--- config.mk ---
export PLATFORM = asap7
export DESIGN_NAME = imem_loader
export DESIGN_NICKNAME = d
export VERILOG_FILES = /design/src/rtl/imem_pkg.sv /design/src/rtl/imem_loader.sv
export SDC_FILE = /design/constraint.sdc
export NUM_CORES = 1
export LEC_CHECK = 0
export ABC_AREA = 0
export ABC_CLOCK_PERIOD_IN_PS = 1470
export BUFFER_PORTS_ARGS = -buffer_cell BUFx2_ASAP7_75t_R
export CAP_MARGIN = 0
export CELL_PAD_IN_SITES_DETAIL_PLACEMENT = 2
export CELL_PAD_IN_SITES_GLOBAL_PLACEMENT = 2
export CORE_ASPECT_RATIO = 1.5
export CORE_MARGIN = 1
export CORE_UTILIZATION = 42
export CORNER = TC
export DETAILED_ROUTE_END_ITERATION = 12
export PLACE_DENSITY_LB_ADDON = 0.1
export REMOVE_ABC_BUFFERS = 1
export SLEW_MARGIN = 20
export SYNTH_ARGS = -nofsm -noshare
export SYNTH_HDL_FRONTEND = slang
export SYNTH_SLANG_ARGS = --single-unit
--- constraint.sdc ---
# times in ps, capacitances in fF
create_clock -name clk -period 1470 [get_ports clk]
set_input_delay 73.5 -clock clk [delete_from_list [all_inputs] [get_ports clk]]
set_output_delay 73.5 -clock clk [all_outputs]
set_load 2 [all_outputs]
--- src/rtl/imem_pkg.sv ---
`default_nettype none
// +----------------------------------------------------------------------+
// | imem_pkg : shared instruction-memory constants, loader states, and   |
// |            the big-endian byte select.           Rev 1.0             |
// +----------------------------------------------------------------------+
package imem_pkg;

  localparam int IMEM_BYTES  = 64;
  localparam int INSTR_BYTES = 4;

  typedef enum logic [2:0] {
    ST_IDLE   = 3'd0,
    ST_ACCEPT = 3'd1,
    ST_WR0    = 3'd2,
    ST_WR1    = 3'd3,
    ST_WR2    = 3'd4,
    ST_WR3    = 3'd5,
    ST_FIN    = 3'd6
  } loader_state_e;

  // Byte idx 0 is the most significant byte (lowest address).
  function automatic logic [7:0] be_byte(input logic [31:0] word, input logic [1:0] idx);
    return word[31 - 8*int'(idx) -: 8];
  endfunction

endpackage
`default_nettype wire

--- src/rtl/imem_loader.sv ---
`default_nettype none
// +----------------------------------------------------------------------+
// | imem_loader : streams 32-bit words into byte-wide instruction memory,|
// |               big-endian, one byte per cycle.    Rev 1.0             |
// +----------------------------------------------------------------------+
module imem_loader #(
  parameter int IMEM_BYTES = imem_pkg::IMEM_BYTES,
  parameter int ADDR_W     = 64,
  parameter int CNT_W      = 5
) (
  input  logic              clk,
  input  logic              reset,
  input  logic              start,
  input  logic [ADDR_W-1:0] base_addr,
  input  logic              in_valid,
  output logic              in_ready,
  input  logic [31:0]       in_word,
  input  logic              in_last,
  output logic              wr_en,
  output logic [ADDR_W-1:0] wr_addr,
  output logic [7:0]        wr_data,
  output logic              busy,
  output logic              done,
  output logic              error,
  output logic [CNT_W-1:0]  word_count
);
  import imem_pkg::*;

  // One extra bit so an end address past the top can never wrap back into range.
  localparam logic [ADDR_W:0] c_word_off = (ADDR_W+1)'(INSTR_BYTES - 1);
  localparam logic [ADDR_W:0] c_mem_top  = (ADDR_W+1)'(IMEM_BYTES - 1);

  loader_state_e     state_q, state_d;
  logic [ADDR_W-1:0] addr_q, addr_d;
  logic [31:0]       word_q, word_d;
  logic              last_q, last_d;
  logic              error_q, error_d;
  logic [CNT_W-1:0]  cnt_q, cnt_d;
  logic              in_ready_q, in_ready_d;
  logic              wr_en_q, wr_en_d;
  logic [ADDR_W-1:0] wr_addr_q, wr_addr_d;
  logic [7:0]        wr_data_q, wr_data_d;
  logic              busy_q, busy_d;
  logic              done_q, done_d;

  logic [ADDR_W:0]   w_end_addr;
  logic [1:0]        w_byte_idx;

  assign w_end_addr = {1'b0, addr_q} + c_word_off;

  always_comb begin
    state_d = state_q;
    addr_d  = addr_q;
    word_d  = word_q;
    last_d  = last_q;
    error_d = error_q;
    cnt_d   = cnt_q;

    case (state_q)
      ST_IDLE: begin
        if (start) begin
          error_d = 1'b0;
          cnt_d   = '0;
          addr_d  = base_addr;
          if (base_addr[1:0] != 2'b00) begin
            error_d = 1'b1;
            state_d = ST_FIN;
          end else begin
            state_d = ST_ACCEPT;
          end
        end
      end
      ST_ACCEPT: begin
        if (in_valid && in_ready_q) begin
          word_d = in_word;
          last_d = in_last;
          if (w_end_addr > c_mem_top) begin
            error_d = 1'b1;
            state_d = ST_FIN;
          end else begin
            state_d = ST_WR0;
          end
        end
      end
      ST_WR0: state_d = ST_WR1;
      ST_WR1: state_d = ST_WR2;
      ST_WR2: state_d = ST_WR3;
      ST_WR3: begin
        addr_d  = addr_q + ADDR_W'(INSTR_BYTES);
        cnt_d   = cnt_q + CNT_W'(1);
        state_d = last_q ? ST_FIN : ST_ACCEPT;
      end
      ST_FIN:  state_d = ST_IDLE;
      default: state_d = ST_IDLE;
    endcase

    // Outputs are computed from the next state so they leave a flop.
    case (state_d)
      ST_WR1:  w_byte_idx = 2'd1;
      ST_WR2:  w_byte_idx = 2'd2;
      ST_WR3:  w_byte_idx = 2'd3;
      default: w_byte_idx = 2'd0;
    endcase

    wr_en_d    = (state_d == ST_WR0) || (state_d == ST_WR1) ||
                 (state_d == ST_WR2) || (state_d == ST_WR3);
    wr_addr_d  = wr_en_d ? (addr_d + ADDR_W'(w_byte_idx)) : '0;
    wr_data_d  = wr_en_d ? be_byte(word_d, w_byte_idx) : 8'h00;
    in_ready_d = (state_d == ST_ACCEPT);
    busy_d     = (state_d != ST_IDLE);
    done_d     = (state_d == ST_FIN);
  end

  always_ff @(posedge clk or posedge reset) begin
    if (reset) begin
      state_q    <= ST_IDLE;
      addr_q     <= '0;
      word_q     <= '0;
      last_q     <= 1'b0;
      error_q    <= 1'b0;
      cnt_q      <= '0;
      in_ready_q <= 1'b0;
      wr_en_q    <= 1'b0;
      wr_addr_q  <= '0;
      wr_data_q  <= '0;
      busy_q     <= 1'b0;
      done_q     <= 1'b0;
    end else begin
      state_q    <= state_d;
      addr_q     <= addr_d;
      word_q     <= word_d;
      last_q     <= last_d;
      error_q    <= error_d;
      cnt_q      <= cnt_d;
      in_ready_q <= in_ready_d;
      wr_en_q    <= wr_en_d;
      wr_addr_q  <= wr_addr_d;
      wr_data_q  <= wr_data_d;
      busy_q     <= busy_d;
      done_q     <= done_d;
    end
  end

  assign in_ready   = in_ready_q;
  assign wr_en      = wr_en_q;
  assign wr_addr    = wr_addr_q;
  assign wr_data    = wr_data_q;
  assign busy       = busy_q;
  assign done       = done_q;
  assign error      = error_q;
  assign word_count = cnt_q;

endmodule
`default_nettype wire

==> impl_metrics.csv, run 1 <==
group,metric,value,unit
timing,maxClockFrequency,1220,MHz
drt,dr_wl_m4,434,um
placed_design,gp_congestion,0.623,
synthesis,netlist_area,192,um2
worst_setup_path,rr_endpoint,"wr_addr[58]",
synthesis,synth_flop_cell,"DFFASRHQNx1",
timing,rsz0062_at_grt,"false",
run_status,run_status,"completed",
worst_setup_path,cp_max_fo,28,
drt,antenna_left,0,
clocking,cts_root_buffer,"BUFx8",
flow_run,max_cap_viol_count,0,
synthesis,yosys-top-cells-count,"INVx1, DFFASRHQNx1, OR4x1, AO21x1, BUFx2",
worst_setup_path,r2r_start,"state_q[2]",
layout,seq_area,69.0,um2
worst_setup_path,endpoint_kind,"flop",
layout,layout-drive-gt1-share,0.275,
clocking,post-cts-setup-buffers,0,
timing,finalSetupViolations,0,
synthesis,synth-seq-cells,182,
floorplan,core-area,451,um2
drt,m2_length,2160,um
layout,fillers,2988,
grt,grt_pass1_wl,9090,um
timing,fin_ws,653,ps
timing,hold_ws,2.43,ps
grt,grt_pass1_vias,14900,
timing,hold_viol,0,
timing,finalMaxSlewViolations,0,
floorplan,rows,96,
clocking,clkTransAtPathRegs,17,ps
floorplan,die_h,28.2,um
timing,slew_headroom,0.256,
worst_setup_path,cp-start-kind,"flop",
drt,drcViolationCount,0,
worst_setup_path,crit_required,1532,ps
placed_design,numPortBuffers,182,
floorplan,ios,183,
placed_design,pre_cts_ws,680,ps
placed_design,placed_cell_area,211,um2
layout,syn_to_final_growth,15.0,%
layout,multi_input_area,106,um2
layout,stdcell_area,221,um2
worst_setup_path,cp_slowest_stage_delay,102,ps
clocking,hold_buffers,0,
synthesis,yosys.cell_count.top_type,"INVx1",
timing,tightest_slew,238,ps
synthesis,synth_top_area_cell,"DFFASRHQNx1",
power,vdd_drop_max,1540,uV
worst_setup_path,cp_cell_sequence,"NOR2x1 -> AND2x2 -> BUFx3 -> AND3x1 -> AOI221x1 -> OR5x1 -> OR4x1 -> OR4x1 -> NOR3x1 -> AO31x2 -> OA211x2",
clocking,cts_max_level,4,
timing,period_share,0.556,
clocking,clk_path_buf_depth,2,
power,p_per_area,4500,mW/mm2
power,leakage,0.147,uW
power,finalPower,994,uW
synthesis,syn_inst,1478,
synthesis,synth.distinct_cells,47,
timing,fin_skew,9.32,ps
clocking,clock-sinks,182,
power,clockPowerShare,0.168,
clocking,cts_tree,"done",
worst_setup_path,r2r_cells,11,
worst_setup_path,arrival,879,ps
drt,routed_wl,6260,um
synthesis,synth_top_cell_area_share,0.359,
worst_setup_path,reg2reg_slack,653,ps
synthesis,synth_warnings,1,
placed_design,place_hpwl,4780,um
timing,min_period,817,ps
clocking,numCtsBuffers,17,
synthesis,synth_top_cells_by_area,"DFFASRHQNx1, OR4x1, INVx1",
drt,routed_via_density,8.11,
floorplan,initial_core_util,0.426,
power,p_switching,446,uW
layout,finalNetCount,1864,
synthesis,async_reset_ff_frac,1.00,
worst_setup_path,crit_buf_inv,1,
grt,grt_use_total,0.135,
timing,setup_tns,0,ps
worst_setup_path,path_class,"flop to flop",
power,swShare,0.449,
power,seqPwrFrac,0.309,
drt,drt_pass1_iterations,4,
grt,grt_max_degree,70,
floorplan,fp.dieW,19.5,um
worst_setup_path,slowest_stage,"DFFASRHQNx1",
clocking,cts_resized,0,
floorplan,dieArea,549,um2
worst_hold_path,hp-class,"input pin to asynchronous set/reset pin",
drt,drt-initial-drc-count,359,
worst_setup_path,critPathTopFamily,"simple AND/OR/NAND/NOR gates",
power,intPower,548,uW
worst_setup_path,crit_top_cell,"OR4x1",
layout,n_antenna_cell,0,
drt,wl_per_cell,3.18,um
drt,m3_length,3460,um
clocking,clk_latency,86,ps
grt,gr-total-overflow,0,
drt,num_vias,15900,
synthesis,synth-seq-area-share,0.359,
synthesis,synth.avg_cell_area,0.130,um2
power,share_comb_of_total_power,0.523,
-- state kept, by name, summed over array words and instances, names as in the netlist --
signal and count:
wr_en 1, error 1, last_q 1, busy 1
word_q 32, wr_addr 64, wr_data 8, state_q 3
addr_q 64, done 1, word_count 5, in_ready 1
-- layout make-up --
type                       instances  share of cell area
multi-input combinational        981               0.479
sequential                       182               0.312
timing repair buffer             194              0.0669
inverter                         204              0.0408
tie                              182              0.0360
tap                              192              0.0253
clock buffer                      18              0.0249
clock inverter                    14              0.0149
-- cell usage in the layout (no fill, tap or decap), types with 6 or more instances in the layout --
cell type / n
AOI221x1: 6
AND3x1: 60
INVx1: 202
OR4x1: 125
AO221x1: 7
OR3x1: 67
AO32x1: 16
OA211x2: 26
XOR2x2: 8
AND2x2: 67
AO22x1: 18
NOR2x1: 89
BUFx16f: 18
BUFx3: 10
OA31x2: 9
OA221x2: 6
OAI22x1: 8
OR5x1: 30
OA21x2: 40
AOI21x1: 28
AOI211x1: 14
XNOR2x2: 39
OAI21x1: 40
DFFASRHQNx1: 182
BUFx2: 182
AND4x1: 15
NAND3x1: 8
AOI22x1: 10
NAND2x1: 59
NOR3x1: 19
TIEHIx1: 182
AO21x1: 95
OR2x2: 50
-- how the worst max path moves through the flow --
stage,from,endpoint,cells after the start
2_1_floorplan,state_q[1],wr_addr[63],10
3_3_place_gp,state_q[2],wr_addr[63],11
3_5_place_dp,state_q[0],wr_addr[52],11
4_1_cts,state_q[2],wr_addr[45],11
5_1_grt,state_q[0],wr_addr[62],11
6_report,state_q[2],wr_addr[58],11
-- stage by stage --
step / instances / utilization
6_report: 1967 / 0.490
4_1_cts: 1965 / 0.489
5_1_grt: 1967 / 0.490
3_5_place_dp: 1933 / 0.469
3_3_place_gp: 1933 / 0.469
2_1_floorplan: 1549 / -
-- power by group through the flow --
stage	clock network (uW)	registers [uW]	logic (uW)
5_1_grt	173	310	542
4_1_cts	168	306	518
3_5_place_dp	0	308	515
2_1_floorplan	0	292	408
3_3_place_gp	0	308	509
6_report	167	307	520
-- logic make-up after synthesis --
kind of cell    count (synthesis)  synth area share
simple gates                  595             0.297
compound gates                337             0.212
buf+inv                       314            0.0904
flops                         182             0.359
xor+xnor                       48            0.0401
fa+ha+maj                       1           0.00106
other cells                     1          0.000228
-- worst register-to-register path, stage delays in order, from the launching register on --
cell and delay (ps):
DFFASRHQNx1 102, NOR2x1 90, AND2x2 84, BUFx3 74
AND3x1 66, AOI221x1 33, OR5x1 57, OR4x1 39
OR4x1 87, NOR3x1 97, AO31x2 41, OA211x2 26
-- routing by layer --
layer | GRT usage | vias to the layer above | part of all wire
M4 | 0.0256 | 164 | 0.069
M1 | - | 5574 | -
M2 | 0.276 | 9271 | 0.35
M5 | 0.0349 | 0 | 0.033
M6 | 0 | 0 | 0
M7 | 0 | - | 0
M3 | 0.314 | 938 | 0.55
(Power assumes the default switching activity.)
==> inputs of run 2 (changes only) <==
ABC_CLOCK_PERIOD_IN_PS = 830   (was 1470)
CORE_UTILIZATION = 39   (was 42)
clock period = 830 ps   (was 1470 ps; I/O delays follow)
==> impl_metrics.csv, run 2 (synthesized netlist as in run 1, its figures left out) <==
group,metric,value,unit
placed_design,place_hpwl,4990,um
floorplan,die_h,29.2,um
timing,hold_viol,4,
placed_design,gp_congestion,0.634,
worst_setup_path,cp-start-kind,"flop",
clocking,cts_root_buffer,"BUFx8",
timing,rsz0062_at_grt,"false",
grt,grt_pass1_vias,15500,
grt,grt_pass1_wl,9500,um
layout,mostFrequentLayoutCell,"BUFx2",
flow_run,max_cap_viol_count,0,
layout,fillers,3240,
drt,drcViolationCount,0,
power,finalPower,1790,uW
power,vdd_drop_max,2140,uV
floorplan,fp.dieW,20.1,um
drt,wl_per_cell,3.18,um
clocking,cts_tree,"done",
clocking,cts_max_level,4,
drt,m3_length,3620,um
grt,grt_max_degree,114,
clocking,clk_latency,84,ps
worst_setup_path,cp_max_fo,29,
floorplan,ios,183,
layout,multi_input_area,106,um2
layout,layout_common_cells,"BUFx2, INVx1, DFFASRHQNx1, TIEHIx1, OR4x1",
worst_setup_path,cp_slowest_stage_delay,99,ps
timing,min_period,748,ps
worst_setup_path,crit_required,890,ps
timing,slew_headroom,0.218,
drt,antenna_left,0,
worst_setup_path,endpoint_kind,"flop",
run_status,violations,"negative hold slack",
grt,gr-total-overflow,0,
power,p_per_area,7780,mW/mm2
worst_setup_path,crit_buf_inv,1,
worst_setup_path,reg2reg_slack,82,ps
worst_hold_path,hp-class,"input pin to asynchronous set/reset pin",
layout,syn_to_final_growth,19.4,%
timing,maxClockFrequency,1340,MHz
worst_setup_path,arrival,808,ps
layout,n_antenna_cell,0,
drt,routed_wl,6600,um
floorplan,core-area,488,um2
drt,drt_pass1_iterations,4,
clocking,clkTransAtPathRegs,18,ps
clocking,clock-sinks,182,
drt,routed_via_density,7.95,
worst_setup_path,critPathTopFamily,"simple AND/OR/NAND/NOR gates",
layout,finalNetCount,1966,
grt,grt_use_total,0.132,
drt,drt-initial-drc-count,335,
timing,hold_ws,-1.51,ps
timing,fin_skew,8.33,ps
clocking,clk_path_buf_depth,2,
timing,finalSetupViolations,0,
power,leakage,0.157,uW
run_status,run_status,"finished, violations left",
timing,tightest_slew,250,ps
drt,dr_wl_m4,441,um
worst_setup_path,slowest_stage,"DFFASRHQNx1",
layout,layout-drive-gt1-share,0.315,
drt,m2_length,2310,um
layout,seq_area,69.0,um2
clocking,cts_resized,0,
drt,num_vias,16500,
placed_design,dpl.cell_count,1957,
timing,finalMaxSlewViolations,0,
floorplan,initial_core_util,0.393,
worst_setup_path,cp_cell_sequence,"NOR2x1 -> AND2x2 -> BUFx6f -> OA211x2 -> AOI211x1 -> OR4x1 -> OR4x1 -> OR4x1 -> NOR3x1 -> XNOR2x2 -> AND2x2",
floorplan,rows,100,
worst_setup_path,path_class,"flop to flop",
placed_design,numPortBuffers,182,
floorplan,dieArea,587,um2
clocking,numCtsBuffers,17,
layout,instances_no_fill,2077,
timing,period_share,0.901,
worst_setup_path,crit_top_cell,"OR4x1",
run 2: cell types whose count changed in the layout (fill, tap and decap cells not counted), moves of 2 or more:
cell     change
BUFx3       +13
BUFx2       +86
BUFx24       +2
BUFx16f      -2
INVx5        -2
BUFx6f       +3
run 2: per-stage QoR:
stage	setup WS [ps]	setup TNS (ps)	instance area [um2]	hold slack, ps	util
after floorplan	-91.4	-2039	192	50.9	-
after global placement	119	0	213	67.3	0.437
after detailed placement	113	0	213	67.8	0.437
after CTS	102	0	229	1.80	0.468
after global routing	68.6	0	229	1.84	0.470
final	81.9	0	229	-1.51	0.470
run 2: cell type report:
class	count	area share
tie	182	0.0347
tap	200	0.0254
inverter	204	0.0393
timing repair buffer	296	0.0996
clock inverter	15	0.0161
clock buffer	17	0.0231
multi-input combinational	981	0.461
sequential	182	0.301
run 2: report_power, final:
group / switching [uW] / internal (uW) / total (uW)
Sequential: 127 / 403 / 530
Combinational: 533 / 425 / 957
Clock: 144 / 155 / 298
run 2: worst reg2reg max path, stage delays in order, from the launching register on:
cell and delay, ps:
DFFASRHQNx1 99, NOR2x1 73, AND2x2 80, BUFx6f 57, OA211x2 61, AOI211x1 22, OR4x1 47, OR4x1 41
OR4x1 89, NOR3x1 93, XNOR2x2 46, AND2x2 20
run 2: final timing paths:
check / end / startpoint / cells after the start
max: wr_addr[45] / state_q[0] / 11
min: addr_q[47] / reset / 3
max reg2reg: wr_addr[45] / state_q[0] / 11
min reg2reg: word_q[25] / word_q[25] / 2
max in group asynchronous: addr_q[14] / reset / 6
min in group clk: addr_q[50] / base_addr[50] / 4
run 2: per-layer routing:
layer  vias up  global-route usage  share of wire
M1        5778                   -              -
M2        9560               0.270           0.35
M3        1020               0.307           0.55
M4         162              0.0242          0.067
M5           0              0.0362          0.034
M6           0                   0              0
M7           -                   0              0
run 2: what timing repair did:
action / 4_1_cts / 5_1_grt
setup endpoints to repair: 0 / 0
setup buffers: 0 / 0
hold endpoints to repair: 94 / 0
hold buffers: 86 / 0
==> inputs of run 3 (changes only) <==
CORE_ASPECT_RATIO = 1.1   (was 1.5)
==> impl_metrics.csv, run 3 (synthesized netlist as in run 1, its figures left out) <==
group,metric,value,unit
timing,hold_ws,-0.805,ps
drt,wl_per_cell,3.15,um
worst_hold_path,min_path_cells,4,
drt,dr_wl_m4,490,um
grt,grt_pass1_wl,9490,um
grt,gr-total-overflow,0,
worst_setup_path,cp.depth,11,
worst_setup_path,critPathTopFamily,"simple AND/OR/NAND/NOR gates",
worst_setup_path,r2r_start,"addr_q[3]",
worst_setup_path,crit_start,"addr_q[3]",
layout,fillers,3292,
worst_setup_path,crit_buf_inv,1,
drt,drt_pass1_iterations,6,
power,intPower,978,uW
placed_design,pre_cts_ws,97.9,ps
worst_setup_path,arrival,804,ps
worst_setup_path,endpoint_kind,"flop",
grt,grt_use_total,0.132,
clocking,post-cts-setup-buffers,0,
run_status,run_status,"finished, violations left",
drt,antenna_left,0,
layout,finalNetCount,1984,
clocking,clk_path_buf_depth,2,
timing,hold_viol,1,
layout,n_antenna_cell,0,
power,leakage,0.156,uW
timing,finalMaxSlewViolations,0,
worst_setup_path,cp_cell_sequence,"OR4x1 -> OR5x1 -> BUFx3 -> OR4x1 -> AND3x1 -> OR5x1 -> OR4x1 -> OR4x1 -> NOR3x1 -> XNOR2x2 -> AND2x2",
worst_hold_path,min_from,"base_addr[62]",
floorplan,core-area,485,um2
layout,mostFrequentLayoutCell,"BUFx2",
drt,routed_via_density,8.09,
timing,fin_ws,94.8,ps
worst_setup_path,slowest_stage,"OR5x1",
layout,layout_common_cells,"BUFx2, INVx1, DFFASRHQNx1, TIEHIx1, OR4x1",
drt,routed_wl,6510,um
floorplan,initial_core_util,0.397,
clocking,clk_latency,99,ps
worst_setup_path,crit_required,899,ps
drt,drt-initial-drc-count,432,
power,vdd_drop_max,3670,uV
layout,instances_no_fill,2065,
timing,fin_skew,24.7,ps
power,share_comb_of_total_power,0.537,
flow_run,max_cap_viol_count,0,
power,clockPowerShare,0.159,
timing,rsz0062_at_grt,"false",
placed_design,dpl.cell_count,1923,
worst_setup_path,cp_slowest_stage_delay,105,ps
placed_design,numPortBuffers,182,
placed_design,placed_cell_area,212,um2
placed_design,gp_congestion,0.633,
worst_setup_path,cp_max_fo,16,
timing,finalSetupViolations,0,
timing,tightest_slew,248,ps
drt,num_vias,16700,
power,p_switching,784,uW
clocking,clkTransAtPathRegs,16,ps
floorplan,rows,85,
placed_design,place_hpwl,4740,um
clocking,clock-sinks,182,
drt,m3_length,3290,um
timing,setup_tns,0,ps
drt,drcViolationCount,0,
clocking,numCtsBuffers,17,
floorplan,fp.dieW,23.2,um
layout,stdcell_area,229,um2
layout,syn_to_final_growth,18.9,%
grt,grt_max_degree,123,
worst_hold_path,hp-class,"input pin to flop",
clocking,cts_tree,"done",
clocking,cts_max_level,4,
floorplan,dieArea,586,um2
grt,grt_pass1_vias,15500,
timing,maxClockFrequency,1360,MHz
run_status,violations,"negative hold slack",
timing,period_share,0.886,
worst_setup_path,path_class,"flop to flop",
floorplan,ios,183,
timing,min_period,735,ps
power,seqPwrFrac,0.304,
worst_setup_path,cp-start-kind,"flop",
floorplan,die_h,25.3,um
worst_setup_path,r2r_cells,11,
clocking,cts_root_buffer,"BUFx8",
drt,m2_length,2580,um
worst_setup_path,crit_top_cell,"OR4x1",
timing,slew_headroom,0.224,
layout,layout-drive-gt1-share,0.321,
power,swShare,0.445,
power,p_per_area,7710,mW/mm2
==> run 3: changes by cell type in the layout (fill, tap and decap cells not counted), sizes merged <==
cell	delta
INV	+2
BUF	+19
CKINVDC	-3
==> run 3: per-stage QoR <==
stage,total power [uW],utilization
detailed placement,1460,0.438
finish,1760,0.472
global route,1820,0.472
global placement,1450,0.438
CTS,1750,0.469
floorplan,1240,-
==> run 3: worst paths after layout <==
| kind | slack (ps) | end |
|---|---|---|
| worst max-delay path | 95 | wr_addr[45] |
| worst min-delay path | -0.8 | addr_q[62] |
| worst max register to register | 95 | wr_addr[45] |
| worst min register to register | 67 | word_q[25] |
| max in group asynchronous | 615 | wr_addr[3] |
| min in group asynchronous | 13 | wr_addr[48] |
==> run 3: repair_timing <==
item	in CTS	in global routing
hold buffers	98	11
gates resized for setup	0	0
hold endpoints to repair	114	12
==> run 3: tightest hold or removal path, delay by kind of cell <==
family                 cells  cell delay [ps]
buffers and inverters      3               44
AO/OA/AOI/OAI              1               24
==> run 3: final cells by class <==
type	count	area, um2	area share
clock buffer	18	5.48	0.0240
clock inverter	14	2.62	0.0115
inverter	204	9.01	0.0394
multi-input combinational	981	106	0.463
sequential	182	69.0	0.302
tap	170	4.96	0.0217
tie	182	7.96	0.0348
timing repair buffer	314	23.8	0.104
==> run 3: routing by layer <==
layer,track usage,vias up,share of wire
M3,0.275,990,0.51
M1,-,5813,-
M4,0.0288,156,0.075
M2,0.309,9755,0.40
M5,0.0273,0,0.023
M7,0,-,0
M6,0,0,0
==> run 3: power groups by stage <==
stage / clock (uW) / combinational, uW / sequential [uW]
final: 280 / 947 / 536
after global routing: 291 / 990 / 542
after CTS: 283 / 937 / 532
after detailed placement: 0 / 926 / 536
after global placement: 0 / 917 / 535
after floorplan: 0 / 723 / 517
